==> src/rtl/usb_stream_in.sv <==
// usb_stream_in: buffers a 16-bit fabric stream and writes it into FX2 EP6 IN (synchronous slave FIFO).
// Optional idle-timeout short-packet commit is enabled by defining USB_STREAM_IN_TIMEOUT_EN.
module usb_stream_in #(
    parameter int FIFO_AW        = 4,
    parameter int PKT_WORDS      = 256,
    parameter int FLAG_LAT       = 3,
    parameter int TIMEOUT_CYCLES = 1024
) (
    input  logic        fx2_ifclk,
    input  logic        reset_n,
    input  logic [15:0] data_in,
    input  logic        data_valid,
    output logic        data_ready,
    input  logic        flush,
    input  logic        fx2_flagb,
    output logic [15:0] fx2_fdata,
    output logic [1:0]  fx2_faddr,
    output logic        fx2_slwr,
    output logic        fx2_slrd,
    output logic        fx2_sloe,
    output logic        fx2_pkt_end,
    output logic        fx2_slcs,
    output logic        busy
);
    localparam int DEPTH = 1 << FIFO_AW;
    localparam int CW    = FIFO_AW + 1;
    localparam int WC_W  = $clog2(PKT_WORDS + 1);
    localparam int LC_W  = $clog2(FLAG_LAT + 1);

    typedef enum logic [1:0] {IDLE, WRITE, COMMIT, FLAG_WAIT} state_t;
    state_t state, state_d;

    logic [15:0]        mem [DEPTH];
    logic [FIFO_AW-1:0] wr_ptr, rd_ptr;
    logic [CW-1:0]      count, count_d;
    logic               push, pop, empty;
    logic               flag_q, flush_lat, flush_lat_d, flush_pend, timeout_hit;
    logic [WC_W-1:0]    wcnt, wcnt_d;
    logic [LC_W-1:0]    lat_cnt, lat_cnt_d;
    logic               slwr_d, pkt_end_d;
    logic [15:0]        fdata_d;

    assign push       = data_valid && data_ready;
    assign empty      = (count == '0);
    assign count_d    = count + CW'(push) - CW'(pop);
    assign flush_pend = flush_lat || flush;
    assign busy       = (state != IDLE) || !empty;

    assign fx2_faddr = 2'b10;
    assign fx2_slrd  = 1'b1;
    assign fx2_sloe  = 1'b1;
    assign fx2_slcs  = 1'b0;

    always_ff @(posedge fx2_ifclk) begin
        if (push) mem[wr_ptr] <= data_in;
    end

    always_ff @(posedge fx2_ifclk or negedge reset_n) begin
        if (!reset_n) begin
            wr_ptr     <= '0;
            rd_ptr     <= '0;
            count      <= '0;
            data_ready <= 1'b0;
        end else begin
            if (push) wr_ptr <= wr_ptr + 1'b1;
            if (pop)  rd_ptr <= rd_ptr + 1'b1;
            count      <= count_d;
            data_ready <= (count_d != CW'(DEPTH));
        end
    end

`ifdef USB_STREAM_IN_TIMEOUT_EN
    localparam int TC_W = $clog2(TIMEOUT_CYCLES + 1);
    logic [TC_W-1:0] idle_cnt;

    always_ff @(posedge fx2_ifclk or negedge reset_n) begin
        if (!reset_n) begin
            idle_cnt <= '0;
        end else if (push || pop || state == COMMIT) begin
            idle_cnt <= '0;
        end else if (state == IDLE && empty && wcnt != '0 && !timeout_hit) begin
            idle_cnt <= idle_cnt + 1'b1;
        end
    end

    assign timeout_hit = (idle_cnt == TC_W'(TIMEOUT_CYCLES));
`else
    // No idle timer in this build: partial packets wait for data or flush.
    assign timeout_hit = (TIMEOUT_CYCLES < 0);
`endif

    always_comb begin
        state_d     = state;
        pop         = 1'b0;
        slwr_d      = 1'b1;
        pkt_end_d   = 1'b1;
        fdata_d     = fx2_fdata;
        wcnt_d      = wcnt;
        lat_cnt_d   = lat_cnt;
        flush_lat_d = flush_pend;
        case (state)
            IDLE: begin
                if (!empty && flag_q) begin
                    state_d = WRITE;
                end else if (empty && wcnt != '0 && (flush_pend || timeout_hit)) begin
                    state_d = COMMIT;
                end else if (empty && wcnt == '0) begin
                    flush_lat_d = 1'b0;
                end
            end
            WRITE: begin
                if (!empty && flag_q) begin
                    pop     = 1'b1;
                    slwr_d  = 1'b0;
                    fdata_d = mem[rd_ptr];
                    if (wcnt == WC_W'(PKT_WORDS - 1)) begin
                        // FX2 auto-commits this packet; a flush with nothing left behind it is moot.
                        wcnt_d  = '0;
                        state_d = FLAG_WAIT;
                        if (count == CW'(1) && !push) flush_lat_d = 1'b0;
                    end else begin
                        wcnt_d = wcnt + 1'b1;
                    end
                end else if (empty) begin
                    state_d = (flush_pend && wcnt != '0) ? COMMIT : IDLE;
                end
            end
            COMMIT: begin
                pkt_end_d   = 1'b0;
                wcnt_d      = '0;
                flush_lat_d = 1'b0;
                lat_cnt_d   = '0;
                state_d     = FLAG_WAIT;
            end
            FLAG_WAIT: begin
                if (lat_cnt == LC_W'(FLAG_LAT - 1)) begin
                    lat_cnt_d = '0;
                    state_d   = IDLE;
                end else begin
                    lat_cnt_d = lat_cnt + 1'b1;
                end
            end
            default: state_d = IDLE;
        endcase
    end

    always_ff @(posedge fx2_ifclk or negedge reset_n) begin
        if (!reset_n) begin
            state       <= IDLE;
            flag_q      <= 1'b0;
            flush_lat   <= 1'b0;
            wcnt        <= '0;
            lat_cnt     <= '0;
            fx2_slwr    <= 1'b1;
            fx2_pkt_end <= 1'b1;
            fx2_fdata   <= '0;
        end else begin
            state       <= state_d;
            flag_q      <= fx2_flagb;
            flush_lat   <= flush_lat_d;
            wcnt        <= wcnt_d;
            lat_cnt     <= lat_cnt_d;
            fx2_slwr    <= slwr_d;
            fx2_pkt_end <= pkt_end_d;
            fx2_fdata   <= fdata_d;
        end
    end
endmodule

==> config.mk <==
export PLATFORM = asap7
export DESIGN_NAME = usb_stream_in
export DESIGN_NICKNAME = d
export VERILOG_FILES = /design/src/rtl/usb_stream_in.sv
export SDC_FILE = /design/constraint.sdc
export NUM_CORES = 1
export LEC_CHECK = 0
export ABC_AREA = 1
export BUFFER_PORTS_ARGS = -buffer_cell BUFx4_ASAP7_75t_R
export CORE_MARGIN = 2.5
export CORE_UTILIZATION = 45
export CORNER = TC
export CTS_CLUSTER_SIZE = 20
export DETAILED_ROUTE_END_ITERATION = 10
export GPL_TIMING_DRIVEN = 0
export PLACE_DENSITY = 0.65
export SETUP_SLACK_MARGIN = 20.0
export SLEW_MARGIN = 10
export SYNTH_ARGS = -nofsm -noshare
export SYNTH_HDL_FRONTEND = slang
export SYNTH_SLANG_ARGS = --single-unit
==> constraint.sdc <==
# times in ps, capacitances in fF
create_clock -name fx2_ifclk -period 527 [get_ports fx2_ifclk]
set_input_delay 105.4 -clock fx2_ifclk [delete_from_list [all_inputs] [get_ports fx2_ifclk]]
set_output_delay 105.4 -clock fx2_ifclk [all_outputs]
set_load 2 [all_outputs]
* After elaboration in Yosys (flattened, before gate mapping)
Memory sizes are Yosys's and may differ from the RTL's. A register that Yosys moved wholly into a read port is not among the register bits.
Cells that the tools add are included.
** Storage, ports and cells
- Memory bits (writable) :: 256
- Input bits :: 21
- Register bits :: 31
- Word-level logic and storage cells :: 79
- Memories kept :: 1
** Memory list
- mem :: words 16, bits a word 16, read ports 1, clocked after memory_dff 1, write ports 1, RTL line 33 : logic [15:0] mem [DEPTH];
** Operators by class
- $add $sub $neg :: 6
- Equal/unequal tests :: 12
- Reductions and logical operators :: 22
- Muxes and demuxes :: 27
** Operators with widths (count)
- $mux W9 :: 2
- $pmux W9 S2 :: 1
- $mux W2 :: 8
- $mux W1 :: 13
- $add A9 B1 Y9 const B :: 1
- $eq A9 B8 Y1 const B :: 1
- $logic_not A9 Y1 :: 1
- $ne A3 B3 Y1 const B :: 3
- $reduce_bool A9 Y1 :: 1
- $add A4 B1 Y4 const B :: 2
- $pmux W2 S4 :: 1
- $logic_and A1 B1 Y1 :: 7
- $eq A2 B2 Y1 const B :: 3
- $reduce_bool A2 Y1 :: 3
- $add A5 B1 Y5 :: 1
- $eq A5 B1 Y1 const B :: 1
- $logic_not A5 Y1 :: 1
- $ne A5 B5 Y1 const B :: 1
- $sub A5 B1 Y5 :: 1
- $ne A2 B2 Y1 const B :: 2
- $pmux W2 S2 :: 1
- $reduce_and A2 Y1 :: 2
- $reduce_and A4 Y1 :: 1
- $logic_not A1 Y1 :: 3
- 5 further kinds :: 6

* Logic depth before layout (Yosys ltp)
Gate-level depths: netlist of run 1.
- Depth after elaboration :: 7
- Depth in mapped cells :: 15
- Gate-level depth less buffers :: 15

* Worst setup path before layout of run 1
OpenSTA, ideal clock, no wires.
- Path type :: flip-flop to flip-flop
- From :: register count[1]
- To :: register data_ready
- Slack :: 112.1 ps
- Cell stages (with the launch flop) :: 16
- Buffers on the path :: 0
- Period minus slack after synthesis :: 414.9 ps
- Data required time :: 499.1 ps
- Arrival time :: 387.0 ps
- Cell sequence :: DFFASRHQNx1 > NAND2x2 > NOR2x2 > AOI21x1 > NAND2x2 > NOR2x1 > INVx2 > AOI21x1 > FAx1 > INVx1 > NOR2x1 > AO21x1 > XOR2x2 > NAND2x1 > NOR2x1 > OAI21x1
** On the way
- Word-level cells in the longest chain between the ends :: 7
** RTL lines
- from (decl) :: RTL line 35 : logic [CW-1:0] count, count_d;
- from (signal assigned) :: RTL line 67 : count <= count_d;
- $logic_not A5 Y1 :: RTL line 44 : assign empty = (count == '0);
- $logic_not A1 Y1 :: RTL line 112 : if (!empty && flag_q) begin
- $logic_and A1 B1 Y1 :: RTL line 112
- $mux W1 :: RTL line 112
- $mux W1 :: RTL line 101 : case (state)
- $sub A5 B1 Y5 (*) :: RTL line 45 : assign count_d = count + CW'(push) - CW'(pop);
- $ne A5 B5 Y1 (*) :: RTL line 68 : data_ready <= (count_d != CW'(DEPTH));
- to (signal assigned) :: RTL line 68
- to (decl) :: RTL line 13 : output logic data_ready,
Mark *: on every way between the ends. The rest lies on a longest branch, timed or not.
A chain may end at the register's enable or synchronous reset.

* Worst setup path after layout of run 1
Ends and elaborated chain as after synthesis.

==> run_results.csv, run 1 <==
group,metric,value,unit
hold_path,holdCritPathClass,"in -> reg",
yosys,ys.flop_type,"DFFHQNx1",
yosys,yosysTopAreaCell,"DFFHQNx1",
layout,fillCellCount,2318,
clock_tree,cts_buffers,19,
floorplan,die_w,26.5,um
yosys,ys_seq_area_frac,0.446,
timing,hold_viol_final,0,
yosys,synth_warnings,1,
detailed_routing,vias_per_cell,7.85,
detailed_routing,wl,5.29,mm
yosys,avgSynthCellArea,0.134,um^2
worst_setup_path,worstPathArrival,505,ps
layout,seqCellArea,92.5,um^2
layout,area_growth,8.49,%
floorplan,fp.dieH,26.5,um
layout,fin_nets,1685,
worst_setup_path,ff2ff_setup_slack,93,ps
floorplan,coreArea,450,um^2
timing,finClkSkew,11.9,ps
timing,post-route-min-period,434,ps
global_routing,track_usage,0.0871,
detailed_routing,route.m4.wl,491,um
power_and_ir_drop,irDropWorstVdd,0.00497,V
hold_path,min-delay-start,"fx2_flagb",
worst_setup_path,required,598,ps
detailed_routing,drtIter0Drc,301,
placement,port_buffers,40,
global_routing,grt_pass1_vias,12290,
timing,worstMarginPinSlew,127,ps
worst_setup_path,reg2reg_depth,15,
timing,slew_violations,0,
detailed_routing,wl_per_cell,2.89,um
yosys,netlist_instances,1552,
worst_setup_path,worst-path-max-fanout,5,
global_routing,grt_max_degree,48,
detailed_routing,ant_nets,0,
timing,fin_crit_sh,0.824,
clock_tree,cts_tree,"built",
layout,layout-drive-gt1-share,0.203,
clock_tree,post-cts-setup-buffers,0,
clock_tree,insertion_delay,93,ps
placement,place_area,218,um^2
detailed_routing,drc_errors,0,
clock_tree,clockBufferDepth,3,
floorplan,die_area,701,um^2
yosys,synth_area,208,um^2
placement,hpwl,3.90,mm
run,maxCapViolCount,0,
layout,diodes,0,
timing,finalSetupViolCount,0,
floorplan,start_util,0.461,
clock_tree,htreeDepth,1,
timing,slew_headroom,0.603,
global_routing,gr-total-overflow,0,
timing,fmax,2300,MHz
hold_path,holdPathStages,1,
timing,rsz0062_at_grt,"false",
clock_tree,cts_resized,0,
clock_tree,cts_hold_repair.buffers,0,
yosys,ys_top_cells_by_area,"DFFHQNx1 (36%), AO21x1 (20%), NOR2x1 (12%)",
run_status,status,"finished, final reports clean",
detailed_routing,dr_total_vias,14345,
detailed_routing,dr.pass1.iters,5,
layout,multiInputGateArea,102,um^2
global_routing,grt_pass1_wl,7.59,mm
worst_setup_path,crit_type,"reg -> reg",
detailed_routing,wl_m3,2.63,mm
yosys,synth.distinct_cells,35,
power_and_ir_drop,p_leak,175,nW
timing,setup-tns-final,0,ps
yosys,async_flop_share,0.155,
floorplan,fp-row-count,78,
clock_tree,clk_pin_slew_worst_paths,16,ps
floorplan,io_pins,46,
worst_setup_path,r2r_start,"count[1]$_DFF_PN0_",
placement,gp_congestion,0.606,
yosys,synth_top_cell_area_share,0.360,
detailed_routing,wl_m2,2.07,mm
layout,design_area,225,um^2
worst_setup_path,endpoint_kind,"register",
clock_tree,cts-root-buf,"BUFx8",
hold_path,min_to,"flag_q$_DFF_PN0_",
power_and_ir_drop,cellPowerDensity,17700,nW/um^2
worst_setup_path,r2r-end,"data_ready$_DFF_PN0_",
clock_tree,clock-sinks,303,
yosys,ys_ff_latch,303,
worst_setup_path,cp-start-kind,"register",
## flip-flops by register name, indices dropped and copies added (netlist names), 2 cells and up
register,cells
count,5
fx2_fdata,16
lat_cnt,2
mem,256
rd_ptr,4
state,2
wcnt,9
wr_ptr,4
## worst max-delay path, cell delays in order (launching register included)
cell	delay (ps)
DFFASRHQNx1	83
NAND2x2	29
NOR2x2	17
AOI21x1	31
NAND2x2	19
NOR2x1	21
INVx2	15
AOI21x1	29
FAx1	34
INVx1	25
NOR2x1	18
AO21x1	25
XOR2x2	29
NAND2x1	14
NOR2x1	14
OAI21x1	9
## final cells by class
| cell class | instances | share of cell area |
|---|---|---|
| timing repair buffer | 40 | 0.0181 |
| multi-input combinational | 1061 | 0.451 |
| clock inverter | 2 | 0.00130 |
| sequential | 303 | 0.411 |
| tap | 156 | 0.0202 |
| tie | 52 | 0.0101 |
| buffer | 130 | 0.0484 |
| clock buffer | 28 | 0.0289 |
| inverter | 56 | 0.0113 |
## power by group
part           switching [mW]  internal [mW]
Sequential              0.243           1.31
Clock                   0.243          0.257
Combinational           0.983          0.946
Total                    1.47           2.51
## through the flow
stage	total power, mW	hold WS (ps)	utilization	worst slack, ps	cells
2_1_floorplan	3.16	62.2	-	112	1602
3_3_place_gp	3.47	65.7	0.485	90.0	1798
3_5_place_dp	3.48	65.7	0.485	88.1	1798
4_1_cts	3.97	20.6	0.500	92.6	1828
5_1_grt	4.10	18.6	0.500	72.5	1828
6_report	3.98	23.9	0.500	92.6	1828
## synth_stat cells (2+ instances only)
library cell  instances
INVx1                52
BUFx4f               11
BUFx12f               2
BUFx3                27
NOR2x1              279
NOR2x2                2
XOR2x2                9
AOI21x1              72
NOR3x1                4
BUFx2                87
AO21x2               13
AND3x4               19
AND2x2               53
OR3x1                 4
INVx2                 3
OA21x2               34
AO21x1              480
NAND3x1              17
BUFx6f                2
DFFASRHQNx1          47
OAI21x1              25
NAND2x1              32
AND3x1                8
NAND2x2               4
DFFHQNx1            256
## per-layer routing
layer	track usage	vias to the layer above	part of all wire
M1	-	5327	-
M2	0.205	8140	0.39
M3	0.184	805	0.50
M4	0.0193	73	0.093
M5	0.0111	0	0.019
M6	0	0	0
M7	0	-	0
## logic make-up after synthesis
family,share of synthesized area
and+or+nand+nor,0.199
AOI/OAI and AO/OA,0.282
other,0.000422
DFF,0.446
buffers and inverters,0.0648
xor gates and xnor gates,0.00696
adders and majority gates,0.000984
## worst max path at each step
| stage | start | to | slack [ps] | cells after the start |
|---|---|---|---|---|
| 3_5_place_dp | count[1]$_DFF_PN0_ | data_ready$_DFF_PN0_ | 88 | 15 |
| 2_1_floorplan | count[1]$_DFF_PN0_ | data_ready$_DFF_PN0_ | 112 | 15 |
| 5_1_grt | count[1]$_DFF_PN0_ | data_ready$_DFF_PN0_ | 73 | 15 |
| 4_1_cts | count[1]$_DFF_PN0_ | data_ready$_DFF_PN0_ | 93 | 15 |
| 3_3_place_gp | count[1]$_DFF_PN0_ | data_ready$_DFF_PN0_ | 90 | 15 |
| 6_report | count[1]$_DFF_PN0_ | data_ready$_DFF_PN0_ | 93 | 15 |
## layout by cell type, fill, tap and decap left out, types with 41 or more instances in the layout
master and instances:
AND2x2 53, NOR2x1 279, BUFx2 93, TIEHIx1 50, BUFx4 41, AOI21x1 72
AO21x1 480, INVx1 52, DFFASRHQNx1 47, DFFHQNx1 256
Power figures use the tool's default switching activity.
==> run 2, diff against run 1 <==
--- a/config.mk
+++ b/config.mk
@@ -13,7 +13,7 @@
 export CTS_CLUSTER_SIZE = 20
 export DETAILED_ROUTE_END_ITERATION = 10
 export GPL_TIMING_DRIVEN = 0
-export PLACE_DENSITY = 0.65
+export PLACE_DENSITY = 0.67
 export SETUP_SLACK_MARGIN = 20.0
 export SLEW_MARGIN = 10
 export SYNTH_ARGS = -nofsm -noshare
==> constraint.sdc (replaced) <==
# times in ps, capacitances in fF
create_clock -name fx2_ifclk -period 385 [get_ports fx2_ifclk]
set_input_delay 77 -clock fx2_ifclk [delete_from_list [all_inputs] [get_ports fx2_ifclk]]
set_output_delay 77 -clock fx2_ifclk [all_outputs]
set_load 2 [all_outputs]
==> run_results.csv, run 2 (synthesized netlist as in run 1, its figures left out) <==
group,metric,value,unit
run_status,status,"finished, final reports clean",
detailed_routing,drtIter0Drc,211,
floorplan,start_util,0.461,
worst_setup_path,required,455,ps
placement,gp_congestion,0.610,
floorplan,die_w,26.5,um
floorplan,fp-row-count,78,
worst_setup_path,crit_type,"reg -> reg",
power_and_ir_drop,cellPowerDensity,24200,nW/um^2
clock_tree,cts-root-buf,"BUFx8",
timing,slew_headroom,0.613,
clock_tree,htreeDepth,1,
power_and_ir_drop,p_total,5.47,mW
global_routing,grt_max_degree,48,
run,maxCapViolCount,0,
layout,fin_nets,1695,
global_routing,grt_pass1_vias,12514,
placement,place_area,218,um^2
worst_setup_path,reg2reg_depth,15,
timing,hold_viol_final,0,
layout,design_area,226,um^2
worst_setup_path,endpoint_kind,"register",
detailed_routing,ant_nets,0,
layout,diodes,0,
worst_setup_path,r2r-end,"data_ready$_DFF_PN0_",
layout,fillCellCount,2266,
hold_path,holdCritPathClass,"in -> async",
worst_setup_path,r2r_start,"count[2]$_DFF_PN0_",
timing,slew_violations,0,
layout,layout-drive-gt1-share,0.211,
layout,reg.largest.list,"mem (256), fx2_fdata (16), wcnt (9)",
clock_tree,clk_pin_slew_worst_paths,16,ps
floorplan,die_area,701,um^2
global_routing,gr-total-overflow,0,
placement,place_ws,-57.8,ps
clock_tree,clock-sinks,303,
placement,hpwl,3.88,mm
detailed_routing,dr_total_vias,14239,
worst_setup_path,worstPathArrival,441,ps
power_and_ir_drop,irDropWorstVdd,0.00766,V
layout,largest_reg_flops,256,
layout,final_cell_mix,"AO21x1 (480), NOR2x1 (277), DFFHQNx1 (256)",
floorplan,fp.dieH,26.5,um
timing,finClkSkew,8.79,ps
clock_tree,clockBufferDepth,3,
timing,fin_crit_sh,0.965,
timing,setup_ws,13.6,ps
timing,worstMarginPinSlew,124,ps
layout,regMostFlops,"mem",
worst_setup_path,worst-path-max-fanout,3,
power_and_ir_drop,p_leak,177,nW
global_routing,track_usage,0.0866,
detailed_routing,dr.pass1.iters,4,
worst_setup_path,ff2ff_setup_slack,14,ps
global_routing,grt_pass1_wl,7.56,mm
placement,port_buffers,40,
clock_tree,insertion_delay,87,ps
clock_tree,cts_tree,"built",
clock_tree,cts_buffers,19,
detailed_routing,wl,5.21,mm
timing,post-route-min-period,371,ps
timing,fmax,2690,MHz
layout,area_growth,9.08,%
timing,finalSetupViolCount,0,
worst_setup_path,cp-start-kind,"register",
detailed_routing,vias_per_cell,7.74,
floorplan,coreArea,450,um^2
timing,rsz0062_at_grt,"true",
detailed_routing,drc_errors,0,
floorplan,io_pins,46,
layout,layout_commonest_cell,"AO21x1",
detailed_routing,wl_per_cell,2.83,um
## run 2: routing by layer
metal | wire length [um] | vias up | share of wire | GRT usage
M1 | - | 5348 | - | -
M2 | 2020 | 8030 | 0.39 | 0.206
M3 | 2580 | 795 | 0.49 | 0.181
M4 | 474 | 66 | 0.091 | 0.0158
M5 | 133 | 0 | 0.026 | 0.0146
M6 | 0 | 0 | 0 | 0
M7 | 0 | - | 0 | 0
## run 2: repair_timing
| item | CTS | global route |
|---|---|---|
| hold buffers | 1 | 0 |
| setup endpoints to repair | 4 | 3 |
| hold endpoints to repair | 1 | 0 |
| setup buffers | 8 | 1 |
| pin swaps | 6 | 4 |
| gates resized for setup | 2 | 2 |
## run 2: final cells by class
cell class / instances / area, um^2 / share of cell area
inverter: 56 / 2.57 / 0.0113
tie: 52 / 2.27 / 0.0100
clock inverter: 1 / 0.0729 / 0.000322
multi-input combinational: 1061 / 102 / 0.449
timing repair buffer: 50 / 4.94 / 0.0218
sequential: 303 / 92.5 / 0.408
tap: 156 / 4.55 / 0.0201
buffer: 130 / 10.9 / 0.0482
clock buffer: 30 / 6.95 / 0.0307
## run 2: worst max path at each step
stage	from	to	slack (ps)	cells after the start
after floorplan	count[1]$_DFF_PN0_	data_ready$_DFF_PN0_	-30	15
after global placement	count[1]$_DFF_PN0_	data_ready$_DFF_PN0_	-51	15
after detailed placement	count[1]$_DFF_PN0_	data_ready$_DFF_PN0_	-58	15
after CTS	count[1]$_DFF_PN0_	data_ready$_DFF_PN0_	9	15
after global routing	count[2]$_DFF_PN0_	data_ready$_DFF_PN0_	-7	15
final	count[2]$_DFF_PN0_	data_ready$_DFF_PN0_	14	15
## run 2: where the power goes
group          switching [mW]  internal (mW)  leakage (nW)
Clock                   0.323          0.372          10.6
Combinational            1.35           1.31          99.3
Sequential              0.329           1.79          67.0
Total                    2.00           3.47           177
## run 2: through the flow
step,hold slack [ps],instances,TNS [ps],utilization
final,7.47,1839,0,0.503
after global routing,8.11,1839,-7.21,0.503
after CTS,8.57,1838,0,0.502
after detailed placement,66.0,1798,-115,0.485
after global placement,65.9,1798,-93.0,0.485
after floorplan,50.3,1602,-36.4,-
## run 2: critical path: stages (launching register included)
cell and delay (ps):
DFFASRHQNx1 69, NAND2x2 24, NOR2x2 15, AOI21x1 21, NAND2x2 18, BUFx6f 22, NAND2x2 10, AOI21x1 16
FAx1 30, INVx1 23, NOR2x1 17, AO21x1 19, XOR2x2 29, NAND2x1 14, NOR2x1 14, OAI21x1 9
